$ cat src/rtl/distinct_arb.sv
// Arbitrates N_REQ key streams onto one shared distinct engine, one owner at a time.
// Each owner's burst is drained and followed by an engine table clear before re-arbitration.
module distinct_arb #(
  parameter int unsigned N_REQ      = 4,
  parameter int unsigned MAX_OUT    = 32,
  parameter int unsigned CLR_CYCLES = 4,
  parameter int unsigned KEY_W      = 32
) (
  input  logic                            aclk,
  input  logic                            aresetn,
  // Requester key streams
  input  logic [N_REQ-1:0]                s_req_valid,
  output logic [N_REQ-1:0]                s_req_ready,
  input  logic [N_REQ-1:0][KEY_W-1:0]     s_req_key,
  input  logic [N_REQ-1:0]                s_req_last,
  // Per-requester results
  output logic [N_REQ-1:0]                m_rsp_valid,
  input  logic [N_REQ-1:0]                m_rsp_ready,
  output logic [N_REQ-1:0][KEY_W-1:0]     m_rsp_key,
  output logic [N_REQ-1:0]                m_rsp_last,
  output logic [N_REQ-1:0]                m_rsp_hit,
  // Engine side
  output logic                            m_dist_valid,
  input  logic                            m_dist_ready,
  output logic [KEY_W-1:0]                m_dist_key,
  output logic                            m_dist_last,
  output logic                            m_dist_hit,
  input  logic                            s_dist_valid,
  output logic                            s_dist_ready,
  input  logic [KEY_W-1:0]                s_dist_key,
  input  logic                            s_dist_last,
  input  logic                            s_dist_hit,
  // Control and status
  input  logic                            clear_req,
  output logic                            m_clear,
  output logic                            busy,
  output logic [$clog2(MAX_OUT+1)-1:0]    outstanding,
  output logic                            err
);

  localparam int unsigned IdxW = (N_REQ > 1) ? $clog2(N_REQ) : 1;
  localparam int unsigned OutW = $clog2(MAX_OUT + 1);
  localparam int unsigned CntW = (CLR_CYCLES > 1) ? $clog2(CLR_CYCLES) : 1;

  typedef enum logic [1:0] {StIdle, StRun, StDrain, StClear} state_e;

  state_e            r_state, w_state_d;
  logic [IdxW-1:0]   r_owner, w_owner_d;
  logic [IdxW-1:0]   r_rr_ptr, w_rr_ptr_d;
  logic [OutW-1:0]   r_outstanding, w_outstanding_d;
  logic [CntW-1:0]   r_clr_cnt, w_clr_cnt_d;
  logic              r_pending, w_pending_d;
  logic              r_err, w_err_d;

  logic              w_room;
  logic              w_dist_fire;
  logic              w_rsp_fire;
  logic              w_err_evt;
  logic [IdxW-1:0]   w_pick;
  int                w_idx;

  always_ff @(posedge aclk or negedge aresetn) begin
    if (!aresetn) begin
      r_state       <= StIdle;
      r_owner       <= '0;
      r_rr_ptr      <= '0;
      r_outstanding <= '0;
      r_clr_cnt     <= '0;
      r_pending     <= 1'b0;
      r_err         <= 1'b0;
    end else begin
      r_state       <= w_state_d;
      r_owner       <= w_owner_d;
      r_rr_ptr      <= w_rr_ptr_d;
      r_outstanding <= w_outstanding_d;
      r_clr_cnt     <= w_clr_cnt_d;
      r_pending     <= w_pending_d;
      r_err         <= w_err_d;
    end
  end

  // First valid requester at or after rr_ptr; descending scan lets the nearest win.
  always_comb begin
    w_pick = r_rr_ptr;
    w_idx  = 0;
    for (int i = int'(N_REQ) - 1; i >= 0; i--) begin
      w_idx = (int'(r_rr_ptr) + i) % int'(N_REQ);
      if (s_req_valid[IdxW'(w_idx)]) w_pick = IdxW'(w_idx);
    end
  end

  // Data paths: purely combinational, no buffering.
  always_comb begin
    w_room       = (r_outstanding < OutW'(MAX_OUT));
    m_dist_key   = s_req_key[r_owner];
    m_dist_last  = s_req_last[r_owner];
    m_dist_hit   = 1'b0;
    m_dist_valid = (r_state == StRun) && s_req_valid[r_owner] && w_room;
    s_req_ready  = '0;
    s_req_ready[r_owner] = (r_state == StRun) && m_dist_ready && w_room;
    w_dist_fire  = m_dist_valid && m_dist_ready;

    m_rsp_key    = {N_REQ{s_dist_key}};
    m_rsp_last   = {N_REQ{s_dist_last}};
    m_rsp_hit    = {N_REQ{s_dist_hit}};
    m_rsp_valid  = '0;
    // Stray responses are swallowed; gated by reset so ready stays low while held.
    s_dist_ready = aresetn;
    if (r_outstanding != '0) begin
      m_rsp_valid[r_owner] = s_dist_valid;
      s_dist_ready         = m_rsp_ready[r_owner];
    end
    w_rsp_fire = s_dist_valid && s_dist_ready && (r_outstanding != '0);
    w_err_evt  = s_dist_valid && (r_outstanding == '0);
  end

  always_comb begin
    w_state_d       = r_state;
    w_owner_d       = r_owner;
    w_rr_ptr_d      = r_rr_ptr;
    w_clr_cnt_d     = r_clr_cnt;
    w_pending_d     = r_pending;
    w_err_d         = r_err | w_err_evt;
    w_outstanding_d = r_outstanding;

    unique case ({w_dist_fire, w_rsp_fire})
      2'b10:   w_outstanding_d = r_outstanding + OutW'(1);
      2'b01:   w_outstanding_d = r_outstanding - OutW'(1);
      default: w_outstanding_d = r_outstanding;
    endcase

    unique case (r_state)
      StIdle: begin
        if (clear_req) begin
          w_state_d   = StDrain;
          w_pending_d = 1'b1;
        end else if (|s_req_valid) begin
          w_owner_d = w_pick;
          w_state_d = StRun;
        end
      end
      StRun: begin
        if (clear_req) w_pending_d = 1'b1;
        if (w_dist_fire && m_dist_last) begin
          w_state_d  = StDrain;
          w_rr_ptr_d = (r_owner == IdxW'(N_REQ - 1)) ? '0 : r_owner + IdxW'(1);
        end
      end
      StDrain: begin
        if (clear_req) w_pending_d = 1'b1;
        if (r_outstanding == '0) begin
          w_state_d   = StClear;
          w_clr_cnt_d = '0;
          w_pending_d = 1'b0;
        end
      end
      StClear: begin
        if (r_clr_cnt == CntW'(CLR_CYCLES - 1)) w_state_d = StIdle;
        else                                     w_clr_cnt_d = r_clr_cnt + CntW'(1);
      end
      default: w_state_d = StIdle;
    endcase
  end

  assign m_clear     = (r_state == StClear);
  assign busy        = (r_state != StIdle);
  assign outstanding = r_outstanding;
  assign err         = r_err;

endmodule
$ cat config.mk
export PLATFORM = ihp-sg13g2
export DESIGN_NAME = distinct_arb
export DESIGN_NICKNAME = d
export VERILOG_FILES = /design/src/rtl/distinct_arb.sv
export SDC_FILE = /design/constraint.sdc
export NUM_CORES = 1
export LEC_CHECK = 0
export BUFFER_PORTS_ARGS = -buffer_cell sg13g2_buf_2
export CAP_MARGIN = 30
export CORE_ASPECT_RATIO = 0.9
export CORE_MARGIN = 22
export CORE_UTILIZATION = 37
export CTS_CLUSTER_SIZE = 5
export DETAILED_ROUTE_END_ITERATION = 8
export HOLD_SLACK_MARGIN = 0.08
export PLACE_DENSITY = 0.95
export SYNTH_ARGS = -nofsm -noshare
export SYNTH_HDL_FRONTEND = slang
export SYNTH_SLANG_ARGS = --single-unit
$ cat constraint.sdc
create_clock -name aclk -period 2.7 [get_ports aclk]
set_input_delay 0.135 -clock aclk [delete_from_list [all_inputs] [get_ports aclk]]
set_output_delay 0.135 -clock aclk [all_outputs]
set_load 0.05 [all_outputs]
==> results of run 1 <==
[registers in the layout, summed over array words and instances, names as in the netlist]
signal / cells
r_owner: 2
r_state: 2
r_clr_cnt: 2
err: 1
outstanding: 6
r_rr_ptr: 2
[cell usage after synthesis, drive strengths merged, types with 2 or more instances]
cell    count  share of area
nand2b      2         0.0044
mux2        3          0.013
dfrbpq     15           0.18
nor3        5          0.011
nand2      13          0.023
a21oi      11          0.024
nand3       2         0.0044
o21ai       9          0.020
mux4       35           0.32
nor4        6          0.021
inv         9          0.012
and4        2         0.0070
buf       149           0.27
xnor2       5          0.018
nor2       16          0.029
nor2b       2         0.0044
a22oi       5          0.013
[logic make-up (layout without fill, tap and decap cells)]
family / count (synthesis) / after routing / share of synthesized area
flops: 15 / 15 / 0.1781
buf+inv: 158 / 223 / 0.2819
simple gates: 55 / 55 / 0.1240
mux: 38 / 38 / 0.3364
xor+xnor: 5 / 5 / 0.01759
compound gates: 26 / 26 / 0.06020
other cells: 1 / 1 / 0.001759
[where the power goes]
group	switching [W]	total (W)	internal [W]
combinational	0.00106	0.00185	0.000789
clock	0.0000533	0.000123	0.0000688
sequential	0.0000836	0.000507	0.000424
total	0.00120	0.00248	0.00128
[path summary, 6_finish.rpt]
path / from / to / slack (ns) / cells past startpoint
hold reg to reg: err / err / 0.29 / 1
setup / recovery: r_owner[1] / m_dist_key[28] / 0.73 / 5
min in group asynchronous: aresetn / r_owner[0] / 0.42 / 2
setup reg to reg: r_owner[1] / outstanding[4] / 1.10 / 5
max in group asynchronous: aresetn / r_state[0] / 1.99 / 3
hold / removal: clear_req / r_state[1] / 0.15 / 3
[cell type report]
class,count,share of cell area
sequential,15,0.1481
timing repair buffer,208,0.3773
clock inverter,1,0.001097
clock buffer,5,0.01463
tie,1,0.001463
multi-input combinational,124,0.4475
inverter,9,0.009872
[cells in the final DEF (no fill, tap or decap), types with 2 or more instances in the layout]
cell / Yosys / layout
buf_1: 142 / 11
xnor2_1: 5 / 5
nor3_1: 5 / 5
nand2_1: 13 / 13
o21ai_1: 9 / 9
nor4_2: 2 / 2
nand3_1: 2 / 2
nor2b_1: 2 / 2
mux4_1: 35 / 35
nand2b_1: 2 / 2
nor4_1: 4 / 4
nor2_1: 15 / 15
buf_2: 5 / 196
a22oi_1: 5 / 5
dfrbpq_1: 15 / 15
inv_1: 9 / 10
a21oi_1: 11 / 11
and4_1: 2 / 2
mux2_1: 3 / 3
buf_4: 1 / 6
[worst reg2reg max path, stage by stage (launching register included)]
cell and delay, ns:
dfrbpq_1 0.31, mux4_1 0.27, nand4_1 0.41, nor4_2 0.27, or2_1 0.13, a22oi_1 0.07
[layer usage]
layer   up-vias  global-route usage  share of wire
Metal1     1092                   -              -
Metal2     1229              0.2521           0.57
Metal3      111              0.1248           0.39
Metal5        -                   0              0
Metal4        0            0.005815          0.045
[metrics by stage]
step                hold WS (ns)  power [W]
floorplan                 0.2320   0.002072
global placement          0.2704   0.002299
detailed placement        0.2704   0.002352
CTS                       0.1411   0.002478
global route              0.1473   0.002572
finish                    0.1474   0.002480
==> results by group, run 1 <==
Detailed routing
  – WL final: 15.85 mm
  – Metal4 WL post-DR: ~720 microns
  – Drt first pass iters: 4
  – Routed vias/inst: 6.700
  – ANT nets after route: 0
  – Wl on Metal2: roughly 9 mm
  – DRT iter0 DRCs: ~170
  – # DRC: 0
  – DR WL/cell: between 40 and 50 microns
  – Metal3 WL: 6.111 mm
  – Via Count: ~2,400

Global route
  – First-pass GRT wire length: roughly 22 mm
  – Vias in the first global route: 2,462
  – Pin count of the biggest net entering global routing: 9
  – GR Util All Layers: 0.09194
  – Initial antenna violation count: 0
  – Total grt overflow: 0

Timing
  – Final WS setup: 0.7268 ns
  – Peak Freq: ~510 MHz
  – Endpoints failing setup: 0
  – Pins over their fanout limit: 0
  – Min Tclk post-route: approximately 2.0 ns
  – Fin. Hold Viols: 0
  – Final slew viol count: 0
  – Setup TNS: 0 ns
  – Actual slew at the worst max-slew pin: around 0.44 ns
  – Layout Skew: ~0.0024 ns
  – Slew headroom: 0.8226
  – Final worst-path cycle share: 0.7308
  – RSZ-0062 raised after global routing: false

CTS
  – Total clock buffers created by CTS: 5
  – Clock-pin slew on the worst setup and hold paths: around 0.040 ns
  – Clk Latency, worst-skew pair: 0.18 ns
  – H-tree Lvls: 2
  – # Post-CTS Setup Buffers: 0
  – Resized cells post-CTS: 0
  – CTS tree: done
  – CTS root buf: buf_4
  – Clock Tree Buf Depth: 2
  – CTS Sinks: 15
  – # hold bufs at CTS: 0

Yosys
  – Post-synth net total: roughly 480
  – Count of cell types in the netlist: 31
  – Share of the yosys chip area belonging to registers: 0.1781
  – Syn avg cell area: about 14 sq um
  – Cell Area, Synth: 0.004126 sq mm
  – Yosys warns: 1
  – Flops & latches, synth: 15
  – Mapped Cells: about 300
  – Ys flop type: dfrbpq_1

Floorplanning
  – Die width: around 160 microns
  – Initial Utilization: 0.3786
  – Row cnt: 26
  – Die area: about 0.022 sq mm
  – N_taps: 0
  – Die Ht: about 140 microns
  – CORE AREA: ~0.011 sq mm
  – I/O pins: approximately 370

Placement
  – Pre-CTS WS: between 0.9 and 1 ns
  – Dpl cells: about 360
  – HPWL after detailed placement: 14.23 mm
  – Gp weighted congestion: 0.6219
  – Placed Area: about 0.0049 sq mm
  – IO Port Bufs: roughly 200

Pwr
  – Pwr dens: between 400 and 500 mW/mm^2
  – Leakage: between 400 and 500 nW
  – Peak VDD IR: 4.482 mV

Cells and area
  – Sequential cell area: 734.8 sq um
  – Layout area overhead: 20.27%
  – Fin area: 0.004962 sq mm
  – Post-Layout Cell Count: approximately 360
  – Multi-input logic area: ~0.0022 sq mm
  – Diodes inserted: 0
  – Core Util, Final: 0.4554
  – Nets: roughly 540
  – Ratio of cells with drive above 1 in the final layout: 0.5647
  – Fill cell count: around 630

Worst setup path
  – Worst setup EP type: output pin
  – Worst EP required: about 2.6 ns
  – Slowest stage delay, CP: approximately 0.35 ns
  – CP max stage cell: buf_1
  – Max FO, Critical Path: 8
  – Critical path type: reg2out
  – Crit-path most repeated cell: buf_1
  – Crit path buffers/inverters: 4
  – Crit path DAT: roughly 1.8 ns
  – Sequence of cells on the critical path: buf_1, buf_4, buf_1, mux4_1, buf_2
  – Startpoint Class: flop
  – Delay-heaviest family, CP: buffers and inverters

Outcome
  – Status: finished, final reports clean

Run
  – Max cap viols: 0

Hold path
  – Min-delay worst type: in2reg
No activity file was read; power rests on OpenSTA's default activity.
==> inputs of run 2 (changes only) <==
--- a/config.mk
+++ b/config.mk
@@ -9,11 +9,11 @@
 export CAP_MARGIN = 30
 export CORE_ASPECT_RATIO = 0.9
 export CORE_MARGIN = 22
-export CORE_UTILIZATION = 37
+export CORE_UTILIZATION = 31
 export CTS_CLUSTER_SIZE = 5
 export DETAILED_ROUTE_END_ITERATION = 8
 export HOLD_SLACK_MARGIN = 0.08
-export PLACE_DENSITY = 0.95
+export PLACE_DENSITY = 0.86
 export SYNTH_ARGS = -nofsm -noshare
 export SYNTH_HDL_FRONTEND = slang
 export SYNTH_SLANG_ARGS = --single-unit
==> constraint.sdc (replaced) <==
create_clock -name aclk -period 1.7 [get_ports aclk]
set_input_delay 0.085 -clock aclk [delete_from_list [all_inputs] [get_ports aclk]]
set_output_delay 0.085 -clock aclk [all_outputs]
set_load 0.05 [all_outputs]
==> run 2 against run 1 <==
Compared with the run above:
- flip-flop and latch count did not move
- global-route usage fell by 1.7 points
- cell area increased by 0.48%
- non-clock buffer count increased by 4
- hold slack worse by 0.045 ns
- clock-buffer cell count did not move
- critical path depth decreased by 1
- register-to-register slack got worse by 0.69 ns
- clock skew grew 0.00072 ns
- cell count up 1.1%
- core utilization shrank 6.7 points
- largest power group unchanged
- highest routed layer unchanged
==> results by group, run 2 (synthesized netlist as in run 1, its figures left out) <==
Cells and area
  – Ratio of cells with drive above 1 in the final layout: 0.5586 (-0.006155)
  – Layout area overhead: 20.84%
  – Max reg flops: 6 (unchanged)
  – Nets: 547 (+0.74%)
  – Diodes inserted: 0 (unchanged)
  – Most frequent cells in the layout: 197 x buf_2, 35 x mux4_1, 15 x nor2_1, 15 x dfrbpq_1, 15 x buf_1
  – Most common cell after layout, fill and taps aside: buf_2

Timing
  – Actual slew at the worst max-slew pin: 0.3929 ns (-0.05178 ns)
  – Setup TNS: 0 ns (unchanged)
  – Pins over their fanout limit: 0 (unchanged)
  – Hold_ws: 0.1021 ns (-0.04533 ns)
  – Peak Freq: approximately 640 MHz
  – Fin. Hold Viols: 0 (unchanged)
  – Layout Skew: 0.003075 ns (+0.0007188 ns)
  – Final slew viol count: 0 (unchanged)
  – RSZ-0062 raised after global routing: false
  – Final worst-path cycle share: 0.9220
  – Endpoints failing setup: 0 (unchanged)
  – Slew headroom: 0.8433 (+0.02065)
  – Min Tclk post-route: around 1.6 ns

Worst setup path
  – Worst reg2reg setup slack: 0.41 ns (-0.69 ns)
  – Worst setup EP type: output pin
  – Reg-to-reg critical path endpoint: outstanding[3]
  – Slowest stage delay, CP: 0.36 ns (about the same)
  – FF-to-FF path depth: 6 (+1)
  – Crit path DAT: 1.48 ns (-0.36 ns)
  – Sequence of cells on the critical path: buf_2, buf_1, mux4_1, buf_2
  – Critical path type: reg2out
  – Max FO, Critical Path: 8 (unchanged)
  – Startpoint Class: flop
  – R2R Path Start: r_owner[1]
  – CP max stage cell: buf_1
  – Crit-path most repeated cell: buf_2
  – Worst EP required: 1.62 ns (-0.95 ns)

Floorplanning
  – N_taps: 0 (unchanged)
  – CORE AREA: 0.01285 sq mm (+18%)
  – Row cnt: 28 (+7.7%)
  – I/O pins: 368 (unchanged)
  – Die Ht: 153.4 microns (+6.4%)
  – Initial Utilization: 0.3210 (-0.05762)
  – Die width: 165.6 microns (+6.6%)
  – Die area: 0.02541 sq mm (+13%)

Detailed routing
  – DR WL/cell: 40.66 microns (-6.9%)
  – ANT nets after route: 0 (unchanged)
  – DR top layer: Metal4
  – Wl on Metal2: 7.475 mm (-17%)
  – Via Count: 2,295 (-5.6%)
  – # DRC: 0 (unchanged)
  – Metal3 WL: 6.850 mm (+12%)
  – WL final: 14.92 mm (-5.9%)
  – Routed vias/inst: 6.253 (-6.7%)
  – Drt first pass iters: 4 (unchanged)
  – DRT iter0 DRCs: 188 (+12%)
  – Metal4 WL post-DR: 595 microns (-17%)

Outcome
  – Status: finished, final reports clean

CTS
  – Total clock buffers created by CTS: 5 (unchanged)
  – Clock Tree Buf Depth: 2 (unchanged)
  – CTS tree: done
  – CTS Sinks: 15 (unchanged)
  – # Post-CTS Setup Buffers: 0 (unchanged)
  – CTS root buf: buf_4
  – Resized cells post-CTS: 0 (unchanged)
  – H-tree Lvls: 2 (unchanged)
  – Clock-pin slew on the worst setup and hold paths: 0.04 ns (about the same)
  – # hold bufs at CTS: 0 (unchanged)
  – Clk Latency, worst-skew pair: 0.18 ns (about the same)

Placement
  – IO Port Bufs: 196 (unchanged)
  – HPWL after detailed placement: 13.41 mm (-5.8%)
  – Gp weighted congestion: 0.6313 (+1.5%)

Hold path
  – Min-delay worst type: in2reg
  – Cells on Worst Hold Path: 3 (unchanged)
  – Hold path endpoint: r_state[1]
  – Hold Crit Start: clear_req

Run
  – Max cap viols: 0 (unchanged)

Pwr
  – Leakage: 526.9 nW (+28%)
  – Pwr dens: 787.4 mW/mm^2 (+58%)
  – Peak VDD IR: 8.043 mV (+79%)

Global route
  – Initial antenna violation count: 0 (unchanged)
  – Total grt overflow: 0 (unchanged)
  – First-pass GRT wire length: 20.62 mm (-5.6%)
  – GR Util All Layers: 0.07514 (-0.01680)
  – Vias in the first global route: 2,427 (-1.4%)
  – Pin count of the biggest net entering global routing: 9 (unchanged)
## run 2: layer usage
metal | GRT usage | up-vias
Metal1 | - | 1097
Metal2 | 0.1787 | 1100
Metal3 | 0.1198 | 98
Metal4 | 0.01073 | 0
Metal5 | 0 | -
## run 2: worst max path at each step
stage                   startpoint             end  slack [ns]  cells after the start
floorplan           outstanding[1]  m_rsp_valid[0]        0.27                      5
global placement        r_owner[1]  m_dist_key[16]        0.35                      4
detailed placement      r_owner[1]  m_dist_key[16]        0.34                      4
CTS                     r_owner[1]  m_dist_key[11]        0.13                      4
global route            r_owner[1]  m_dist_key[16]        0.05                      4
finish                  r_owner[1]  m_dist_key[16]        0.13                      4
## run 2: critical path: cells and delay by family, from the launching register on
family	cells	cell delay [ns]
buffers and inverters	3	0.70
flip-flops	1	0.25
multiplexers	1	0.33
## run 2: report_power, final
part / internal, W / switching, W / total (W)
Clock: 0.000109 / 0.0000851 / 0.000195
Sequential: 0.000673 / 0.000126 / 0.000800
Combinational: 0.00125 / 0.00168 / 0.00293
Total: 0.00204 / 0.00189 / 0.00393
## run 2: cell type report
class	count	area [sq um]
multi-input combinational	124	2221
fill	815	7867
inverter	9	48.99
clock buffer	5	72.58
sequential	15	734.8
clock inverter	1	5.443
tie	1	7.258
timing repair buffer	212	1896
## run 2: per-stage QoR
stage	total power (W)	cells	util	setup WS, ns	instance area [sq um]
2_1_floorplan	0.003291	298	-	0.2683	4126
3_3_place_gp	0.003693	361	0.3818	0.3526	4908
3_5_place_dp	0.003747	361	0.3818	0.3385	4908
4_1_cts	0.003952	367	0.3879	0.1279	4986
5_1_grt	0.004097	367	0.3879	0.05356	4986
6_report	0.003926	367	0.3879	0.1325	4986
==> inputs of run 3 (changes only) <==
==> constraint.sdc (replaced) <==
create_clock -name aclk -period 1.7 [get_ports aclk]
set_input_delay 0.085 -clock aclk [delete_from_list [all_inputs] [get_ports aclk]]
set_output_delay 0.085 -clock aclk [all_outputs]
set_load 0.1 [all_outputs]
==> run 3 against run 2 <==
Compared with the run above:
- core utilization grew 2.5 points
- fmax fell by 2.5%
- combinational power up 44%
- critical endpoint is now m_dist_key[15]
- largest cell class unchanged
==> results by group, run 3 (synthesized netlist as in run 1, its figures left out) <==
Timing
  – Actual slew at the worst max-slew pin: 0.3237 ns (-0.06919 ns)
  – Endpoints failing setup: 0 (unchanged)
  – Final WS setup: 0.09311 ns (-0.03942 ns)
  – Min Tclk post-route: 1.607 ns (+0.03942 ns)
  – Fin. Hold Viols: 0 (unchanged)
  – RSZ-0062 raised after global routing: false
  – Final worst-path cycle share: 0.9452 (+0.02319)
  – Pins over their fanout limit: 0 (unchanged)
  – Final slew viol count: 0 (unchanged)
  – Peak Freq: 622.3 MHz (-2.5%)
  – Layout Skew: 0.001656 ns (-0.001419 ns)
  – Slew headroom: 0.8709 (+0.02759)

Detailed routing
  – ANT nets after route: 0 (unchanged)
  – WL final: 14.93 mm (about the same)
  – DRT iter0 DRCs: 98 (-48%)
  – Via Count: 2,260 (-1.5%)
  – Drt first pass iters: 4 (unchanged)
  – # DRC: 0 (unchanged)
  – Routed vias/inst: 6.108 (-2.3%)
  – DR WL/cell: 40.34 microns (-0.78%)

Worst setup path
  – Crit path DAT: 1.52 ns (+0.04 ns)
  – Worst EP required: 1.62 ns (about the same)
  – Max FO, Critical Path: 8 (unchanged)
  – Slowest stage delay, CP: 0.33 ns (-0.03 ns)
  – Crit path buffers/inverters: 4 (+1)
  – Worst reg2reg setup slack: 0.28 ns (-0.13 ns)
  – Delay-heaviest family, CP: buffers and inverters
  – Crit-path most repeated cell: buf_2
  – Startpoint Class: flop
  – R2R Path Start: r_owner[1]
  – Worst setup EP type: output pin
  – Sequence of cells on the critical path: buf_2, buf_8, buf_2, mux4_1, buf_2
  – FF-to-FF path depth: 6 (unchanged)
  – Reg-to-reg critical path endpoint: outstanding[2]
  – Critical path type: reg2out
  – CP max stage cell: dfrbpq_1

Cells and area
  – Most frequent cells in the layout: 192 x buf_2, 35 x mux4_1, 15 x nor2_1, 15 x dfrbpq_1, 14 x buf_1
  – Layout area overhead: 28.58%
  – Nets: 550 (+0.55%)
  – Ratio of cells with drive above 1 in the final layout: 0.5676 (+0.008984)
  – Fin area: 0.005305 sq mm (+6.4%)
  – Most common cell after layout, fill and taps aside: buf_2
  – Max reg flops: 6 (unchanged)
  – Core Util, Final: 0.4128 (+0.02485)
  – Diodes inserted: 0 (unchanged)

Pwr
  – NetSw: 0.002880 W (+52%)
  – Clock group share of total power: 0.038 (-0.012)
  – Total Power: 0.005209 W (+33%)
  – Switching share of power: 0.5529 (+0.07174)
  – Pwr dens: 981.8 mW/mm^2 (+25%)
  – Peak VDD IR: 11.72 mV (+46%)
  – Part of the power in registers: 0.154 (-0.050)
  – Combinational fraction of design power: 0.808 (+0.061)
  – Leakage: 515.4 nW (-2.2%)
  – Int Pwr: 0.002328 W (+14%)

Hold path
  – Hold path endpoint: r_state[1]
  – Cells on Worst Hold Path: 3 (unchanged)
  – Hold Crit Start: clear_req
  – Min-delay worst type: in2reg

CTS
  – CTS tree: done
  – Clock Tree Buf Depth: 2 (unchanged)
  – # Post-CTS Setup Buffers: 0 (unchanged)
  – Clock-pin slew on the worst setup and hold paths: 0.04 ns (about the same)
  – CTS root buf: buf_4
  – H-tree Lvls: 2 (unchanged)
  – Total clock buffers created by CTS: 5 (unchanged)
  – Clk Latency, worst-skew pair: 0.18 ns (about the same)
  – CTS Sinks: 15 (unchanged)

Run
  – Max cap viols: 0 (unchanged)

Placement
  – Pre-CTS WS: 0.2694 ns (-0.06915 ns)
  – IO Port Bufs: 196 (unchanged)
  – Gp weighted congestion: 0.6368 (+0.87%)
  – HPWL after detailed placement: 13.44 mm (+0.20%)
  – Placed Area: 0.005211 sq mm (+6.2%)

Floorplanning
  – Die Ht: 153.4 microns (unchanged)
  – Row cnt: 28 (unchanged)
  – I/O pins: 368 (unchanged)
  – N_taps: 0 (unchanged)
  – Initial Utilization: 0.3210 (unchanged)
  – Die area: 0.02541 sq mm (unchanged)
  – CORE AREA: 0.01285 sq mm (unchanged)
  – Die width: 165.6 microns (unchanged)

Global route
  – Pin count of the biggest net entering global routing: 9 (unchanged)
  – Total grt overflow: 0 (unchanged)
  – Initial antenna violation count: 0 (unchanged)
  – First-pass GRT wire length: 20.61 mm (about the same)
  – Vias in the first global route: 2,452 (+1.0%)
  – GR Util All Layers: 0.07506 (-0.00007703)

Outcome
  – Status: finished, final reports clean
## run 3: power groups by stage
stage | Sequential (W) | Clock, W | Combinational (W)
6_report | 0.000802 | 0.000196 | 0.00421
5_1_grt | 0.000814 | 0.000214 | 0.00436
4_1_cts | 0.000800 | 0.000200 | 0.00425
3_5_place_dp | 0.000807 | 0 | 0.00424
3_3_place_gp | 0.000797 | 0 | 0.00420
2_1_floorplan | 0.000968 | 0 | 0.00356
## run 3: how the worst max path moves through the flow
stage,startpoint,to,slack [ns],depth (start not counted)
6_report,r_owner[1],m_dist_key[15],0.09,5
3_3_place_gp,r_owner[1],m_dist_key[15],0.28,5
5_1_grt,r_owner[1],m_dist_key[15],0.01,5
2_1_floorplan,outstanding[1],m_rsp_valid[3],-0.06,5
3_5_place_dp,r_owner[1],m_dist_key[15],0.27,5
4_1_cts,r_owner[1],m_dist_key[15],0.06,5
## run 3: layout make-up
type                       instances  area [sq um]
sequential                        15         734.8
inverter                           9         48.99
tie                                1         7.258
clock buffer                       5         72.58
multi-input combinational        124          2235
timing repair buffer             215          2201
clock inverter                     1         5.443
fill                             792          7548
## run 3: stage by stage
stage | hold slack (ns) | instances | TNS, ns
global route | 0.08913 | 370 | 0
finish | 0.09451 | 370 | 0
global placement | 0.1708 | 363 | 0
floorplan | 0.1820 | 298 | -0.1870
detailed placement | 0.1708 | 363 | 0
CTS | 0.08949 | 370 | 0
## run 3: worst min-delay path, stage by stage
cell     delay (ns)
buf_2          0.06
nor2_1         0.06
a21oi_1        0.04
## run 3: repair_timing
item                                   in CTS  in global routing
hold buffers                                1                  0
gates resized for setup                     0                  0
endpoints found under the hold margin       1                  0
## run 3: routing by layer
layer | track usage | wire length, microns | part of all wire | up-vias
Metal4 | 0.009480 | 503 | 0.034 | 0
Metal2 | 0.1635 | 6984 | 0.47 | 1069
Metal3 | 0.1319 | 7437 | 0.50 | 92
Metal1 | - | - | - | 1099
Metal5 | 0 | 0 | 0 | -
